## config.mk

```make
export PLATFORM = ihp-sg13g2
export DESIGN_NAME = ring_digit_scanner
export DESIGN_NICKNAME = d
export VERILOG_FILES = /design/src/rtl/ring_scan_pkg.sv /design/src/rtl/ring_digit_scanner_decode.sv /design/src/rtl/ring_digit_scanner.sv
export SDC_FILE = /design/constraint.sdc
export NUM_CORES = 1
export LEC_CHECK = 0
export BUFFER_PORTS_ARGS = -buffer_cell sg13g2_buf_4
export CAP_MARGIN = 20
export CORE_MARGIN = 20
export CORE_UTILIZATION = 58
export DETAILED_ROUTE_END_ITERATION = 8
export GPL_TIMING_DRIVEN = 0
export PLACE_DENSITY = 0.91
export SKIP_CTS_REPAIR_TIMING = 1
export SLEW_MARGIN = 10
export SYNTH_ARGS = -nofsm -noshare
export SYNTH_HDL_FRONTEND = slang
export SYNTH_SLANG_ARGS = --single-unit
```

## constraint.sdc

```tcl
create_clock -name clk -period 2.64 [get_ports clk]
set_input_delay 0.528 -clock clk [delete_from_list [all_inputs] [get_ports clk]]
set_output_delay 0.528 -clock clk [all_outputs]
set_load 0.02 [all_outputs]
```

## src/rtl/ring_scan_pkg.sv

```systemverilog
// ring_scan_pkg: shared types and constants for the ring digit scanner.
// Holds the scanner FSM state enum, the active-high hex seven-segment
// table ({g,f,e,d,c,b,a}) and the all-segments-off pattern.
package ring_scan_pkg;

    typedef enum logic [1:0] {
        IDLE  = 2'd0,
        BLANK = 2'd1,
        DRIVE = 2'd2
    } scan_state_e;

    // Active-high segment patterns, bit order {g,f,e,d,c,b,a}.
    localparam logic [6:0] SEG7_TABLE [16] = '{
        7'b0111111, // 0
        7'b0000110, // 1
        7'b1011011, // 2
        7'b1001111, // 3
        7'b1100110, // 4
        7'b1101101, // 5
        7'b1111101, // 6
        7'b0000111, // 7
        7'b1111111, // 8
        7'b1101111, // 9
        7'b1110111, // A
        7'b1111100, // b
        7'b0111001, // C
        7'b1011110, // d
        7'b1111001, // E
        7'b1110001  // F
    };

    // Active-high "nothing lit" pattern.
    localparam logic [6:0] SEG_ALL_OFF = 7'b0000000;

endpackage

```

## src/rtl/ring_digit_scanner_decode.sv

```systemverilog
// seg7_hex_decode: combinational 4-bit hex to seven-segment decoder.
// Ports: nib_i (hex nibble), seg_o ({g,f,e,d,c,b,a}, polarity per ACTIVE_LOW).
module seg7_hex_decode
    import ring_scan_pkg::*;
#(
    parameter int ACTIVE_LOW = 1
) (
    input  logic [3:0] nib_i,
    output logic [6:0] seg_o
);

    logic [6:0] seg_ah;

    assign seg_ah = SEG7_TABLE[nib_i];
    assign seg_o  = (ACTIVE_LOW != 0) ? ~seg_ah : seg_ah;

endmodule

```

## src/rtl/ring_digit_scanner.sv

```systemverilog
// ring_digit_scanner: multiplexed seven-segment driver fed by a one-hot
// ring counter phase, with blanking on every phase change.
// Ports: clk, reset (sync, active-high), phase (one-hot digit select),
//   digits (packed nibbles), dp (per-digit point), an/seg/dp_out (registered
//   display pins), frame_done (one pulse per revolution), phase_err.
// Optional: define RING_SCAN_PHASE_CHECK_EN for a sticky illegal-phase flag;
//   otherwise phase_err is tied low.
module ring_digit_scanner
    import ring_scan_pkg::*;
#(
    parameter int N_DIGITS       = 4,
    parameter int BLANK_CYCLES   = 1,
    parameter int SEG_ACTIVE_LOW = 1
) (
    input  logic                  clk,
    input  logic                  reset,
    input  logic [N_DIGITS-1:0]   phase,
    input  logic [4*N_DIGITS-1:0] digits,
    input  logic [N_DIGITS-1:0]   dp,
    output logic [N_DIGITS-1:0]   an,
    output logic [6:0]            seg,
    output logic                  dp_out,
    output logic                  frame_done,
    output logic                  phase_err
);

    localparam int CNT_W = (BLANK_CYCLES > 0) ? $clog2(BLANK_CYCLES + 1) : 1;
    localparam int IDX_W = (N_DIGITS > 1) ? $clog2(N_DIGITS) : 1;
    localparam bit ACT_LOW = (SEG_ACTIVE_LOW != 0);

    localparam logic [CNT_W-1:0] CNT_RELOAD =
        (BLANK_CYCLES > 0) ? CNT_W'(BLANK_CYCLES - 1) : '0;
    localparam logic [N_DIGITS-1:0] AN_OFF = {N_DIGITS{ACT_LOW}};
    localparam logic [6:0] SEG_OFF = ACT_LOW ? ~SEG_ALL_OFF : SEG_ALL_OFF;
    localparam logic DP_OFF = ACT_LOW;

    scan_state_e          state_q;
    logic [N_DIGITS-1:0]  phase_q;
    logic [CNT_W-1:0]     cnt_q;
    logic [N_DIGITS-1:0]  an_q;
    logic [6:0]           seg_q;
    logic                 dp_q;
    logic                 fd_q;

    logic                 legal;
    logic                 change;
    logic                 is_last;
    logic [IDX_W-1:0]     idx;
    logic [3:0]           nib;
    logic [6:0]           dec_seg;
    logic [N_DIGITS-1:0]  an_ld;
    logic                 dp_ld;

    // One-hot test: nonzero and clearing the lowest set bit leaves nothing.
    assign legal   = (phase != '0) &&
                     ((phase & (phase - N_DIGITS'(1))) == '0);
    assign change  = (phase != phase_q);
    assign is_last = phase[N_DIGITS-1];

    always_comb begin
        idx = '0;
        for (int i = 0; i < N_DIGITS; i++) begin
            if (phase[i]) idx = IDX_W'(i);
        end
    end

    assign nib   = digits[4*idx +: 4];
    assign an_ld = ACT_LOW ? ~phase : phase;
    assign dp_ld = dp[idx] ^ ACT_LOW;

    seg7_hex_decode #(
        .ACTIVE_LOW (SEG_ACTIVE_LOW)
    ) u_decode (
        .nib_i (nib),
        .seg_o (dec_seg)
    );

    always_ff @(posedge clk) begin
        if (reset) begin
            state_q <= IDLE;
            phase_q <= '0;
            cnt_q   <= '0;
            an_q    <= AN_OFF;
            seg_q   <= SEG_OFF;
            dp_q    <= DP_OFF;
            fd_q    <= 1'b0;
        end else begin
            phase_q <= phase;
            fd_q    <= 1'b0;
            if (!legal) begin
                state_q <= IDLE;
                cnt_q   <= '0;
                an_q    <= AN_OFF;
                seg_q   <= SEG_OFF;
                dp_q    <= DP_OFF;
            end else begin
                unique case (state_q)
                    IDLE: begin
                        if (BLANK_CYCLES > 0) begin
                            state_q <= BLANK;
                            cnt_q   <= CNT_RELOAD;
                            an_q    <= AN_OFF;
                            seg_q   <= SEG_OFF;
                            dp_q    <= DP_OFF;
                        end else begin
                            state_q <= DRIVE;
                            an_q    <= an_ld;
                            seg_q   <= dec_seg;
                            dp_q    <= dp_ld;
                            fd_q    <= is_last;
                        end
                    end
                    BLANK: begin
                        if (change) begin
                            cnt_q <= CNT_RELOAD;
                            an_q  <= AN_OFF;
                            seg_q <= SEG_OFF;
                            dp_q  <= DP_OFF;
                        end else if (cnt_q == '0) begin
                            state_q <= DRIVE;
                            an_q    <= an_ld;
                            seg_q   <= dec_seg;
                            dp_q    <= dp_ld;
                            fd_q    <= is_last;
                        end else begin
                            cnt_q <= cnt_q - CNT_W'(1);
                            an_q  <= AN_OFF;
                            seg_q <= SEG_OFF;
                            dp_q  <= DP_OFF;
                        end
                    end
                    DRIVE: begin
                        if (change) begin
                            if (BLANK_CYCLES > 0) begin
                                state_q <= BLANK;
                                cnt_q   <= CNT_RELOAD;
                                an_q    <= AN_OFF;
                                seg_q   <= SEG_OFF;
                                dp_q    <= DP_OFF;
                            end else begin
                                // No blanking: swap straight to new digit.
                                an_q  <= an_ld;
                                seg_q <= dec_seg;
                                dp_q  <= dp_ld;
                                fd_q  <= is_last;
                            end
                        end
                    end
                    default: begin
                        state_q <= IDLE;
                        an_q    <= AN_OFF;
                        seg_q   <= SEG_OFF;
                        dp_q    <= DP_OFF;
                    end
                endcase
            end
        end
    end

`ifdef RING_SCAN_PHASE_CHECK_EN
    logic err_q;

    always_ff @(posedge clk) begin
        if (reset) begin
            err_q <= 1'b0;
        end else if (!legal) begin
            err_q <= 1'b1;
        end
    end

    assign phase_err = err_q;
`else
    assign phase_err = 1'b0;
`endif

    assign an         = an_q;
    assign seg        = seg_q;
    assign dp_out     = dp_q;
    assign frame_done = fd_q;

endmodule

```

**Word-level counts from Yosys, hierarchy flattened**

Memory sizes are Yosys's and may differ from the RTL's.
Index checks and enable logic that the tools add are counted.

- Shift-type cells: 1
- Eq/ne operators: 6
- Magnitude comparators: 2
- Mux-type cells: 27
- Bitwise operators: 7
- Reductions and logical operators: 9
- Add/subtract/negate cells: 2

Operators by type and width:

| cell | count |
|---|---|
| 2-to-1 mux 7 bit | 5 |
| variable part select 16 x 5 -> 4 bit | 1 |
| one-hot mux 7 bit (2 select lines) | 1 |
| 2-to-1 mux 4 bit | 3 |
| 2-to-1 mux 2 bit | 5 |
| 2-to-1 mux 1 bit | 8 |
| one-hot mux 4 bit (2 select lines) | 1 |
| NOT 7 bit | 1 |
| inequality test 2 bit (second input constant) | 3 |
| one-hot mux 2 bit (3 select lines) | 1 |
| greater-or-equal comparator 5 bit (second input constant) | 1 |
| NOT 4 -> 5 bit | 1 |
| OR reduction 5 bit | 1 |
| bitwise AND 4 bit | 1 |
| logical NOT 4 bit | 1 |
| inequality test 4 bit | 1 |
| NOT 4 bit | 1 |
| nonzero test 4 bit | 1 |
| subtractor 4 x 1 -> 4 bit (second input constant) | 1 |
| less-than comparator 2 x 3 -> 1 bit (second input constant) | 1 |
| NOT 1 bit | 3 |
| one-hot mux 1 bit (3 select lines) | 1 |
| AND reduction 3 bit | 1 |
| nonzero test 3 bit | 1 |
| other kinds (9) | 9 |

- Memory bits (read-only): 112
- Memories kept: 1
- Logic and storage cells: 62
- Register bits: 20
- Input port bits: 26
- Output and inout port bits: 14

Memories:

| memory | words | width | rd ports | clocked after Yosys merged registers in | write ports | line | source |
|---|---|---|---|---|---|---|---|
| (name not given) | 16 | 7 | 1 | 0 | 0 | ring_digit_scanner_decode.sv:14 | `assign seg_ah = SEG7_TABLE[nib_i];` |

**Logic depth before layout (Yosys ltp)**

Gate-level depths: netlist (run 1).

- Depth in word-level cells: 12
- Depth in mapped cells: 8
- Depth with buffers taken out: 6

**Hierarchy**

From an unflattened synthesis (run 1), not the netlist that was laid out.

- Cell total of the unflattened synthesis: 164
- Area, all modules: 2,384.0 um^2

Modules (own cells, without submodules):

| module | seq. area each (um^2) | area an instance (um^2) | times used | cells each |
|---|---|---|---|---|
| ring_digit_scanner | 930.8 | 1,936.0 | 1 | 126 |
| seg7_hex_decode | 0.0 | 448.1 | 1 | 38 |

**Worst setup path before layout (run 1)**

Ideal clock, no wire load.

- Path type: input to register
- Start: in phase[3]
- End: reg seg_q[6] (netlist: seg[6])
- Setup slack: 1.198 ns
- Buffers on the path: 1
- Stages on the path: 7
- Data required time: 2.521 ns
- Setup time: 0.119 ns
- Data arrival time: 1.323 ns
- Cells stage by stage: buf_16 xnor2_1 or3_1 a21o_1 nor3_2 o21ai_1 a21o_1

- Cells in the longest elaborated chain, start to end: 10
- Elaborated cells on any way between the ends: 19
- Classes of those cells: add/sub: 1; eq/ne: 2; shift: 1; mux: 6; bitwise: 4; reduce/logical: 4; memory: 1

Ends and longest elaborated chain:

| element | line | source |
|---|---|---|
| start: declaration | ring_digit_scanner.sv:17 | `input logic [N_DIGITS-1:0] phase,` |
| 2-to-1 mux 2 bit | ring_digit_scanner.sv:63 | `if (phase[i]) idx = IDX_W'(i);` |
| variable part select 16 x 5 -> 4 bit | ring_digit_scanner.sv:67 | `assign nib = digits[4*idx +: 4];` |
| NOT 4 -> 5 bit (not written as such) | ring_digit_scanner_decode.sv:14 |  |
| memory (16 x 7 bit) | n/a |  |
| 2-to-1 mux 7 bit (not written as such) (2 in series) | ring_digit_scanner_decode.sv:14 |  |
| NOT 7 bit | ring_digit_scanner_decode.sv:15 | `assign seg_o = (ACTIVE_LOW != 0) ? ~seg_ah : seg_ah;` |
| 2-to-1 mux 7 bit | ring_digit_scanner.sv:119 | `end else if (cnt_q == '0) begin` |
| 2-to-1 mux 7 bit | ring_digit_scanner.sv:114 | `if (change) begin` |
| one-hot mux 7 bit (2 select lines) | ring_digit_scanner.sv:97 | `unique case (state_q)` |
| end signal: assignment | ring_digit_scanner.sv:108 | `seg_q <= dec_seg;` |
| end signal: assignment | ring_digit_scanner.sv:122 | `seg_q <= dec_seg;` |
| end signal: assignment | ring_digit_scanner.sv:143 | `seg_q <= dec_seg;` |
| end: declaration | ring_digit_scanner.sv:41 | `logic [6:0] seg_q;` |

Parallel ways exist; a longest one is shown, timed or not. The select of a mux whose other input is x is not followed.
A chain may end at the register's enable or synchronous reset.

**Final worst setup path (run 1)**

- Start: in phase[2]
- End: reg seg_q[6] (netlist: seg[6])

- Cells in the longest elaborated chain, start to end: 11
- Elaborated cells on any way between the ends: 20
- Classes of those cells: add/sub: 1; eq/ne: 2; shift: 1; mux: 7; bitwise: 4; reduce/logical: 4; memory: 1

Ends and longest elaborated chain:

| element | line |
|---|---|
| 2-to-1 mux 2 bit (2 in series) | ring_digit_scanner.sv:63 |
| variable part select 16 x 5 -> 4 bit | ring_digit_scanner.sv:67 |
| NOT 4 -> 5 bit (not written as such) | ring_digit_scanner_decode.sv:14 |
| memory (16 x 7 bit) | n/a |
| 2-to-1 mux 7 bit (not written as such) (2 in series) | ring_digit_scanner_decode.sv:14 |
| NOT 7 bit | ring_digit_scanner_decode.sv:15 |
| 2-to-1 mux 7 bit | ring_digit_scanner.sv:119 |
| 2-to-1 mux 7 bit | ring_digit_scanner.sv:114 |
| one-hot mux 7 bit (2 select lines) | ring_digit_scanner.sv:97 |

Parallel ways exist; a longest one is shown, timed or not. The select of a mux whose other input is x is not followed.

==> results of run 1 <==
## layout make-up
class	count	area [sq um]	area share [%]
Clock inverter	1	5.443	0.1702
Buffer	8	161.5	5.048
Timing Repair Buffer	44	587.9	18.38
Sequential cell	19	930.8	29.10
Multi-Input combinational cell	122	1236	38.63
Tie cell	20	145.2	4.538
Clock buffer	5	45.36	1.418
Inverter	16	87.09	2.723
## power by group
group,switching (uW),internal (uW),total (uW)
Sequential,1.46,365,367
Combinational,54.4,58.0,112
Clock,56.1,38.7,94.8
Total,112,462,574
## synthesized netlist by cell type, types with 3 or more instances
cell type / number / share of area [%]
buf_8: 3 / 2.9
nor2_1: 10 / 3.0
xnor2_1: 6 / 3.6
a21oi_1: 10 / 3.7
a21o_1: 5 / 2.6
mux2_1: 3 / 2.2
dfrbpq_1: 19 / 38
and2_1: 8 / 3.0
nor2b_1: 6 / 2.2
nand2_1: 18 / 5.4
nand2b_1: 8 / 3.0
a22oi_1: 7 / 3.1
a221oi_1: 5 / 3.0
nand3_1: 3 / 1.1
nand4_1: 3 / 1.3
and4_1: 4 / 2.4
o21ai_1: 15 / 5.6
inv_1: 16 / 3.6
## flip-flops by register name (all words and copies together), names as in the netlist
| register | flops |
|---|---|
| an | 4 |
| dp_out | 1 |
| frame_done | 1 |
| phase_q | 4 |
| seg | 7 |
| state_q | 2 |
## metal layers
| layer | track usage, % | wire (um) | vias to the layer above |
|---|---|---|---|
| Metal5 | 0 | 8 | - |
| Metal4 | 0.9545 | 374 | 2 |
| Metal3 | 9.336 | 1870 | 65 |
| Metal2 | 20.00 | 2903 | 551 |
| Metal1 | - | - | 702 |
## through the flow
stage / power, uW / area, sq um / instances
global route: 597.4 / 3199 / 235
CTS: 575.4 / 3199 / 235
global placement: 473.9 / 3097 / 222
detailed placement: 481.7 / 3148 / 229
finish: 573.9 / 3199 / 235
floorplan: 442.9 / 2560 / 185
## path summary, 6_finish.rpt
check / start / to / slack (ns) / depth (start not counted)
worst max-delay path: phase[2] / seg[6]$_SDFFE_PP1P_ / 0.87 / 11
worst min register to register: seg[3]$_SDFFE_PP1P_ / seg[3]$_SDFFE_PP1P_ / 0.29 / 2
worst min-delay path: seg[3]$_SDFFE_PP1P_ / seg[3]$_SDFFE_PP1P_ / 0.29 / 2
worst max register to register: phase_q[0]$_SDFF_PP0_ / an[1]$_SDFFE_PP1P_ / 1.40 / 7
## kinds of logic (layout without fill, tap and decap cells)
family / count (synthesis) / count (layout) / share of synthesized area (%)
AO/OA/AOI/OAI: 42 / 42 / 18.06
XOR/XNOR: 6 / 6 / 3.585
buffers and inverters: 24 / 74 / 10.23
flip-flops: 19 / 19 / 38.32
multiplexers: 3 / 3 / 2.241
other: 2 / 20 / 0.5975
AND/OR/NAND/NOR: 71 / 71 / 26.96
## worst reg2reg max path: stages (launching register included)
cell and delay [ns]:
dfrbpq_1 0.19, xnor2_1 0.10, and4_1 0.23, nand2_1 0.16
buf_4 0.12, buf_1 0.14, o21ai_1 0.12, nand2_1 0.06
==> results by group, run 1 <==
Clock network
  – Sink Count: 19
  – CTS tree: built
  – Clock-pin slew of the registers on the worst-case setup and hold paths: approximately 0.050 ns
  – Clock latency at the later pin of the worst-skew pair: between 0.15 and 0.2 ns
  – H-tree depth: 2
  – Clock buffer depth: 2
  – CTS Buf Count: 5
  – Root buffer cell: buf_2

Run
  – MaxCap Viol Count: 0

Route
  – Drt via density: roughly 5.6
  – Drt total wl: between 5000 and 6000 um
  – Routed length per placed instance: 21.94 um
  – DRC: 0
  – DRT iter0 DRCs: approximately 140
  – First drt pass iteration count: 4
  – Final ANT Viol Nets: 0
  – Via count: roughly 1300

Cells and area
  – Area growth syn-to-layout: 31.67%
  – Nets: 262
  – Fill count: roughly 160
  – Finished Core Util: between 80% and 90%
  – Share of cells above drive strength 1: 22.98%
  – Most frequent cells in the layout: buf_4 (39), dfrbpq_1 (19), tiehi (19)
  – Most common cell after layout, fill and taps aside: buf_4
  – ANT cells: 0

Synthesis
  – Yosys warnings: 1
  – Synth Instances: between 150 and 200
  – Primary FF master, synth: dfrbpq_1
  – Mapped cell area: 2429 sq um
  – Mean Syn Cell Area: about 15 sq um
  – Register area share after synthesis: between 30% and 40%
  – Synth Register Bits: 19
  – Cell variety after synth: 31

Timing
  – Crit share post-route: between 60% and 70%
  – Slew @ Worst Pin: about 0.28 ns
  – Max-slew violations: 0
  – Fmax: around 570 MHz
  – Final setup viols: 0
  – Setup_tns: 0 ns
  – Clk_skew: between 0.004 and 0.005 ns
  – Hold Violations, Final: 0
  – Max-fanout violation count: 0
  – Setup ws final: just under 0.9 ns
  – Relative slew slack: a little under 90%
  – Tmin final: around 1.8 ns
  – Hold Worst Slack: between 0.2 and 0.3 ns
  – RSZ-0062 raised after global routing: false

Setup path
  – Critical Path Max Stage Delay: about 0.19 ns
  – Crit path DAT: ~1.8 ns
  – Cell family with most CP delay: simple AND/OR/NAND/NOR gates
  – Crit Path Class: input port to flip-flop
  – Slowest cell on the critical path: nor2_2
  – Worst Setup End Kind: flip-flop
  – CP max FO: 8
  – Worst Path Buf+Inv: 5
  – CP Launch Type: input port
  – CP required: about 2.7 ns
  – CP cell instances: buf_4 -> buf_8 -> buf_1 -> nor2_2 -> nand3_1 -> and2_1 -> buf_4 -> buf_1 -> nor3_1 -> or3_1 -> a21o_1

GRT
  – First-pass GRT wire length: 8568 um
  – GRT Util Overall: between 7 and 8%
  – Vias in the first global route: 1356
  – Largest net degree at the start of global routing: 9
  – Initial antenna violation count: 0
  – GRT overflow: 0

Placed design
  – GP Congestion: slightly above 0.5
  – Pre-CTS setup slack: between 0.6 and 0.7 ns
  – Hpwl dp: ~4400 um
  – Port Buffers: 37

Power
  – Cell area power density: 179.4 nW/um^2
  – Leakage power: between 0.06 and 0.07 uW
  – VDD IR max: between 1.5 and 2 mV

Die
  – CORE AREA: roughly 4000 sq um
  – Placement Rows: 16
  – Die ar.: 10970 sq um
  – Io pins: 40
  – Tap cells: 0
  – Die Wd: 104.7 um
  – Die outline height: between 100 and 150 um
  – Initial Util: 62.45%

Hold path
  – Hold Crit Class: flip-flop to flip-flop

Status
  – Status: complete, no violations
Power figures use the tool's default switching activity.
==> run 2: changes to the inputs <==
--- a/config.mk
+++ b/config.mk
@@ -5,13 +5,14 @@
 export SDC_FILE = /design/constraint.sdc
 export NUM_CORES = 1
 export LEC_CHECK = 0
+export ABC_AREA = 1
 export BUFFER_PORTS_ARGS = -buffer_cell sg13g2_buf_4
 export CAP_MARGIN = 20
 export CORE_MARGIN = 20
-export CORE_UTILIZATION = 58
+export CORE_UTILIZATION = 53
 export DETAILED_ROUTE_END_ITERATION = 8
 export GPL_TIMING_DRIVEN = 0
-export PLACE_DENSITY = 0.91
+export PLACE_DENSITY = 0.85
 export SKIP_CTS_REPAIR_TIMING = 1
 export SLEW_MARGIN = 10
 export SYNTH_ARGS = -nofsm -noshare
==> constraint.sdc (replaced) <==
create_clock -name clk -period 1.75 [get_ports clk]
set_input_delay 0.35 -clock clk [delete_from_list [all_inputs] [get_ports clk]]
set_output_delay 0.35 -clock clk [all_outputs]
set_load 0.02 [all_outputs]
==> run 2 against run 1 <==
Net effect:
- hold slack worse by 0.0048 ns
- register-to-register slack worse by 1.0 ns
- global-route usage is 0.41 points lower
- final area is 5.9% lower
- area after synthesis is 6.9% lower
- sequential share of layout area is 1.8 points higher
- first-iteration DRC count is 15% lower
- non-clock buffer count is 7 lower
- via count is 4.0% lower
- critical endpoint is now seg[3]$_SDFFE_PP1P_
==> results by group, run 2 <==
Cells and area
  – Most frequent cells in the layout: nand2_1 (53), buf_4 (38), nor2_1 (21)
  – Finished Layout Cells: approximately 240
  – Share of cells above drive strength 1: about a quarter
  – Number of flip-flops in the largest register: 7
  – Nets: 271
  – Most common cell after layout, fill and taps aside: nand2_1
  – ANT cells: 0
  – Fill count: ~200
  – Finished Core Util: roughly three quarters
  – Area growth syn-to-layout: 33.04%

Die
  – Die ar.: 11100 sq um
  – Die Wd: roughly 110 um
  – Placement Rows: 16
  – Tap cells: 0
  – Die outline height: roughly 110 um
  – Io pins: 40
  – CORE AREA: between 3000 and 4000 sq um
  – Initial Util: 57.73%

Route
  – Drt via density: 5.193
  – DRT iter0 DRCs: roughly 120
  – Via count: 1267
  – Routed length per placed instance: 19.85 um
  – Final ANT Viol Nets: 0
  – Drt total wl: 4844 um
  – DRC: 0
  – First drt pass iteration count: 4

Clock network
  – Sink Count: 19
  – Clock latency at the later pin of the worst-skew pair: around 0.19 ns
  – CTS tree: built
  – Root buffer cell: buf_2
  – H-tree depth: 2
  – Clock buffer depth: 2
  – Clock-pin slew of the registers on the worst-case setup and hold paths: 0.06 ns
  – CTS Buf Count: 5

Hold path
  – Worst-case hold path end point: phase_q[0]$_SDFF_PP0_
  – Hold Crit Class: input port to flip-flop
  – Hold Path Cell Cnt: 2
  – Hold path start: reset

Synthesis
  – Mux contribution to synthesized area: 0%
  – Synth Register Bits: 19
  – Share of the synthesized area in the top cell type: approximately two fifths
  – Post-synthesis simple-gate area fraction: 38.89%
  – Synth cell count leaders: nand2_1 (53), nor2_1 (21), dfrbpq_1 (19)
  – Fraction of the mapped netlist area in compound gates: 10.34%
  – Leading area contributor after synthesis: dfrbpq_1
  – Synth Instances: roughly 180
  – Register area share after synthesis: 41.14%
  – Xor/xnor share of the synthesized area: 3.208%
  – Mapped cell area: about 2300 sq um
  – Top post-synthesis cells by area: dfrbpq_1 (41%), nand2_1 (17%), nand3_1 (7.2%)
  – Mean Syn Cell Area: roughly 13 sq um
  – Largest family of logic cells by synthesized area: simple AND/OR/NAND/NOR gates
  – Cell variety after synth: 25
  – Primary FF master, synth: dfrbpq_1
  – Yosys warnings: 1
  – Most instantiated library cell after synthesis: nand2_1

Setup path
  – R2r startpoint: phase_q[1]$_SDFF_PP0_
  – RR Endpoint: seg[1]$_SDFFE_PP1P_
  – Worst reg-to-reg path cell count: 10
  – Worst Setup End Kind: flip-flop
  – CP required: ~1.8 ns
  – R2R Setup Slk: around 0.35 ns
  – CP Launch Type: input port
  – Crit Path Class: input port to flip-flop
  – CP max FO: 8
  – Crit path DAT: 1.53 ns

GRT
  – GRT Util Overall: around 6.7%
  – Vias in the first global route: about 1300
  – GRT overflow: 0
  – First-pass GRT wire length: 8121 um
  – Initial antenna violation count: 0
  – Largest net degree at the start of global routing: 9

Placed design
  – GP Congestion: about 0.58
  – Hpwl dp: 4055 um
  – Placed cells: around 240
  – Port Buffers: 37

Timing
  – Clk_skew: 0.009119 ns
  – Setup_tns: 0 ns
  – Slew @ Worst Pin: about 0.18 ns
  – RSZ-0062 raised after global routing: false
  – Relative slew slack: 92.88%
  – Tmin final: 1.461 ns
  – Fmax: ~680 MHz
  – Crit share post-route: between 80 and 90%
  – Max-slew violations: 0
  – Final setup viols: 0
  – Max-fanout violation count: 0
  – Hold Violations, Final: 0

Status
  – Status: complete, no violations

Power
  – Pwr Total: around 850 uW
  – Clk network pwr share: roughly 18%
  – Switching Share: between 20% and 30%
  – Sw power: around 180 uW
  – VDD IR max: ~2.8 mV
  – Sequential share of power: 64.9%
  – Combinational Power Share: ~17%
  – P_int: just under 700 uW
  – Cell area power density: ~280 nW/um^2
  – Leakage power: 0.07417 uW

Run
  – MaxCap Viol Count: 0
run 2: cell count changes in the layout (fill, tap and decap cells not counted), sizes merged, moves of 6 or more:
cell | previous run | this run
buf | 57 | 50
a22oi | 7 | 1
o21ai | 15 | 8
and2 | 8 | 0
nand3 | 3 | 18
nand2 | 18 | 59
nand2b | 10 | 3
a21oi | 10 | 16
nor2 | 11 | 23
run 2: how the worst max path moves through the flow:
stage,start,to,cells after the start
CTS,phase[2],seg[1]$_SDFFE_PP1P_,11
global placement,phase[1],seg[5]$_SDFFE_PP1P_,9
global route,phase[2],seg[3]$_SDFFE_PP1P_,14
floorplan,phase[3],seg[2]$_SDFFE_PP1P_,8
detailed placement,phase[2],seg[2]$_SDFFE_PP1P_,11
finish,phase[2],seg[3]$_SDFFE_PP1P_,15
run 2: worst max-delay path, stage by stage:
cell	delay, ns
buf_4	0.07
inv_2	0.04
nand2_1	0.11
nand2_2	0.07
buf_1	0.17
nand2_1	0.08
nand2_1	0.05
nand2_2	0.11
inv_2	0.07
nand2_1	0.08
a21oi_1	0.11
nand2_1	0.08
nand3_1	0.05
nand2_1	0.05
nand2_1	0.03
run 2: layer usage:
layer   track usage (%)  vias to the layer above  wire [um]
Metal2            17.19                      535       2500
Metal4           0.2686                        0        172
Metal1                -                      695          -
Metal5                0                        -          0
Metal3            10.46                       37       2171
run 2: cell type report:
| class | count | area (sq um) | share of cell area, % |
|---|---|---|---|
| plain buffers | 4 | 38.10 | 1.266 |
| clock buffers | 5 | 45.36 | 1.507 |
| clock inverters | 1 | 5.443 | 0.1808 |
| inverters | 15 | 92.53 | 3.074 |
| multi-input cells | 139 | 1187 | 39.42 |
| flip-flops and latches | 19 | 930.8 | 30.92 |
| tie cells | 20 | 145.2 | 4.822 |
| repair buffers | 41 | 566.1 | 18.81 |
run 2: cells by family after synthesis:
logic type / count (synthesis)
and+or+nand+nor: 109
AOI/OAI and AO/OA: 25
DFF: 19
buffers and inverters: 19
xor gates and xnor gates: 5
other: 2
run 2: power by group through the flow:
stage / Sequential [uW] / Combinational (uW) / Clock, uW
final: 552 / 146 / 152
after global routing: 551 / 164 / 176
after CTS: 551 / 144 / 159
after detailed placement: 560 / 143 / 0
after global placement: 560 / 137 / 0
after floorplan: 560 / 90.2 / 0
run 2: stage by stage:
stage               area, sq um  setup slack (ns)  hold slack, ns
global placement           2930            0.2548          0.3085
floorplan                  2393            0.4592          0.3437
CTS                        3010            0.3006          0.2852
global route               3010            0.1655          0.2719
detailed placement         2959           0.09736          0.3144
finish                     3010            0.2891          0.2897
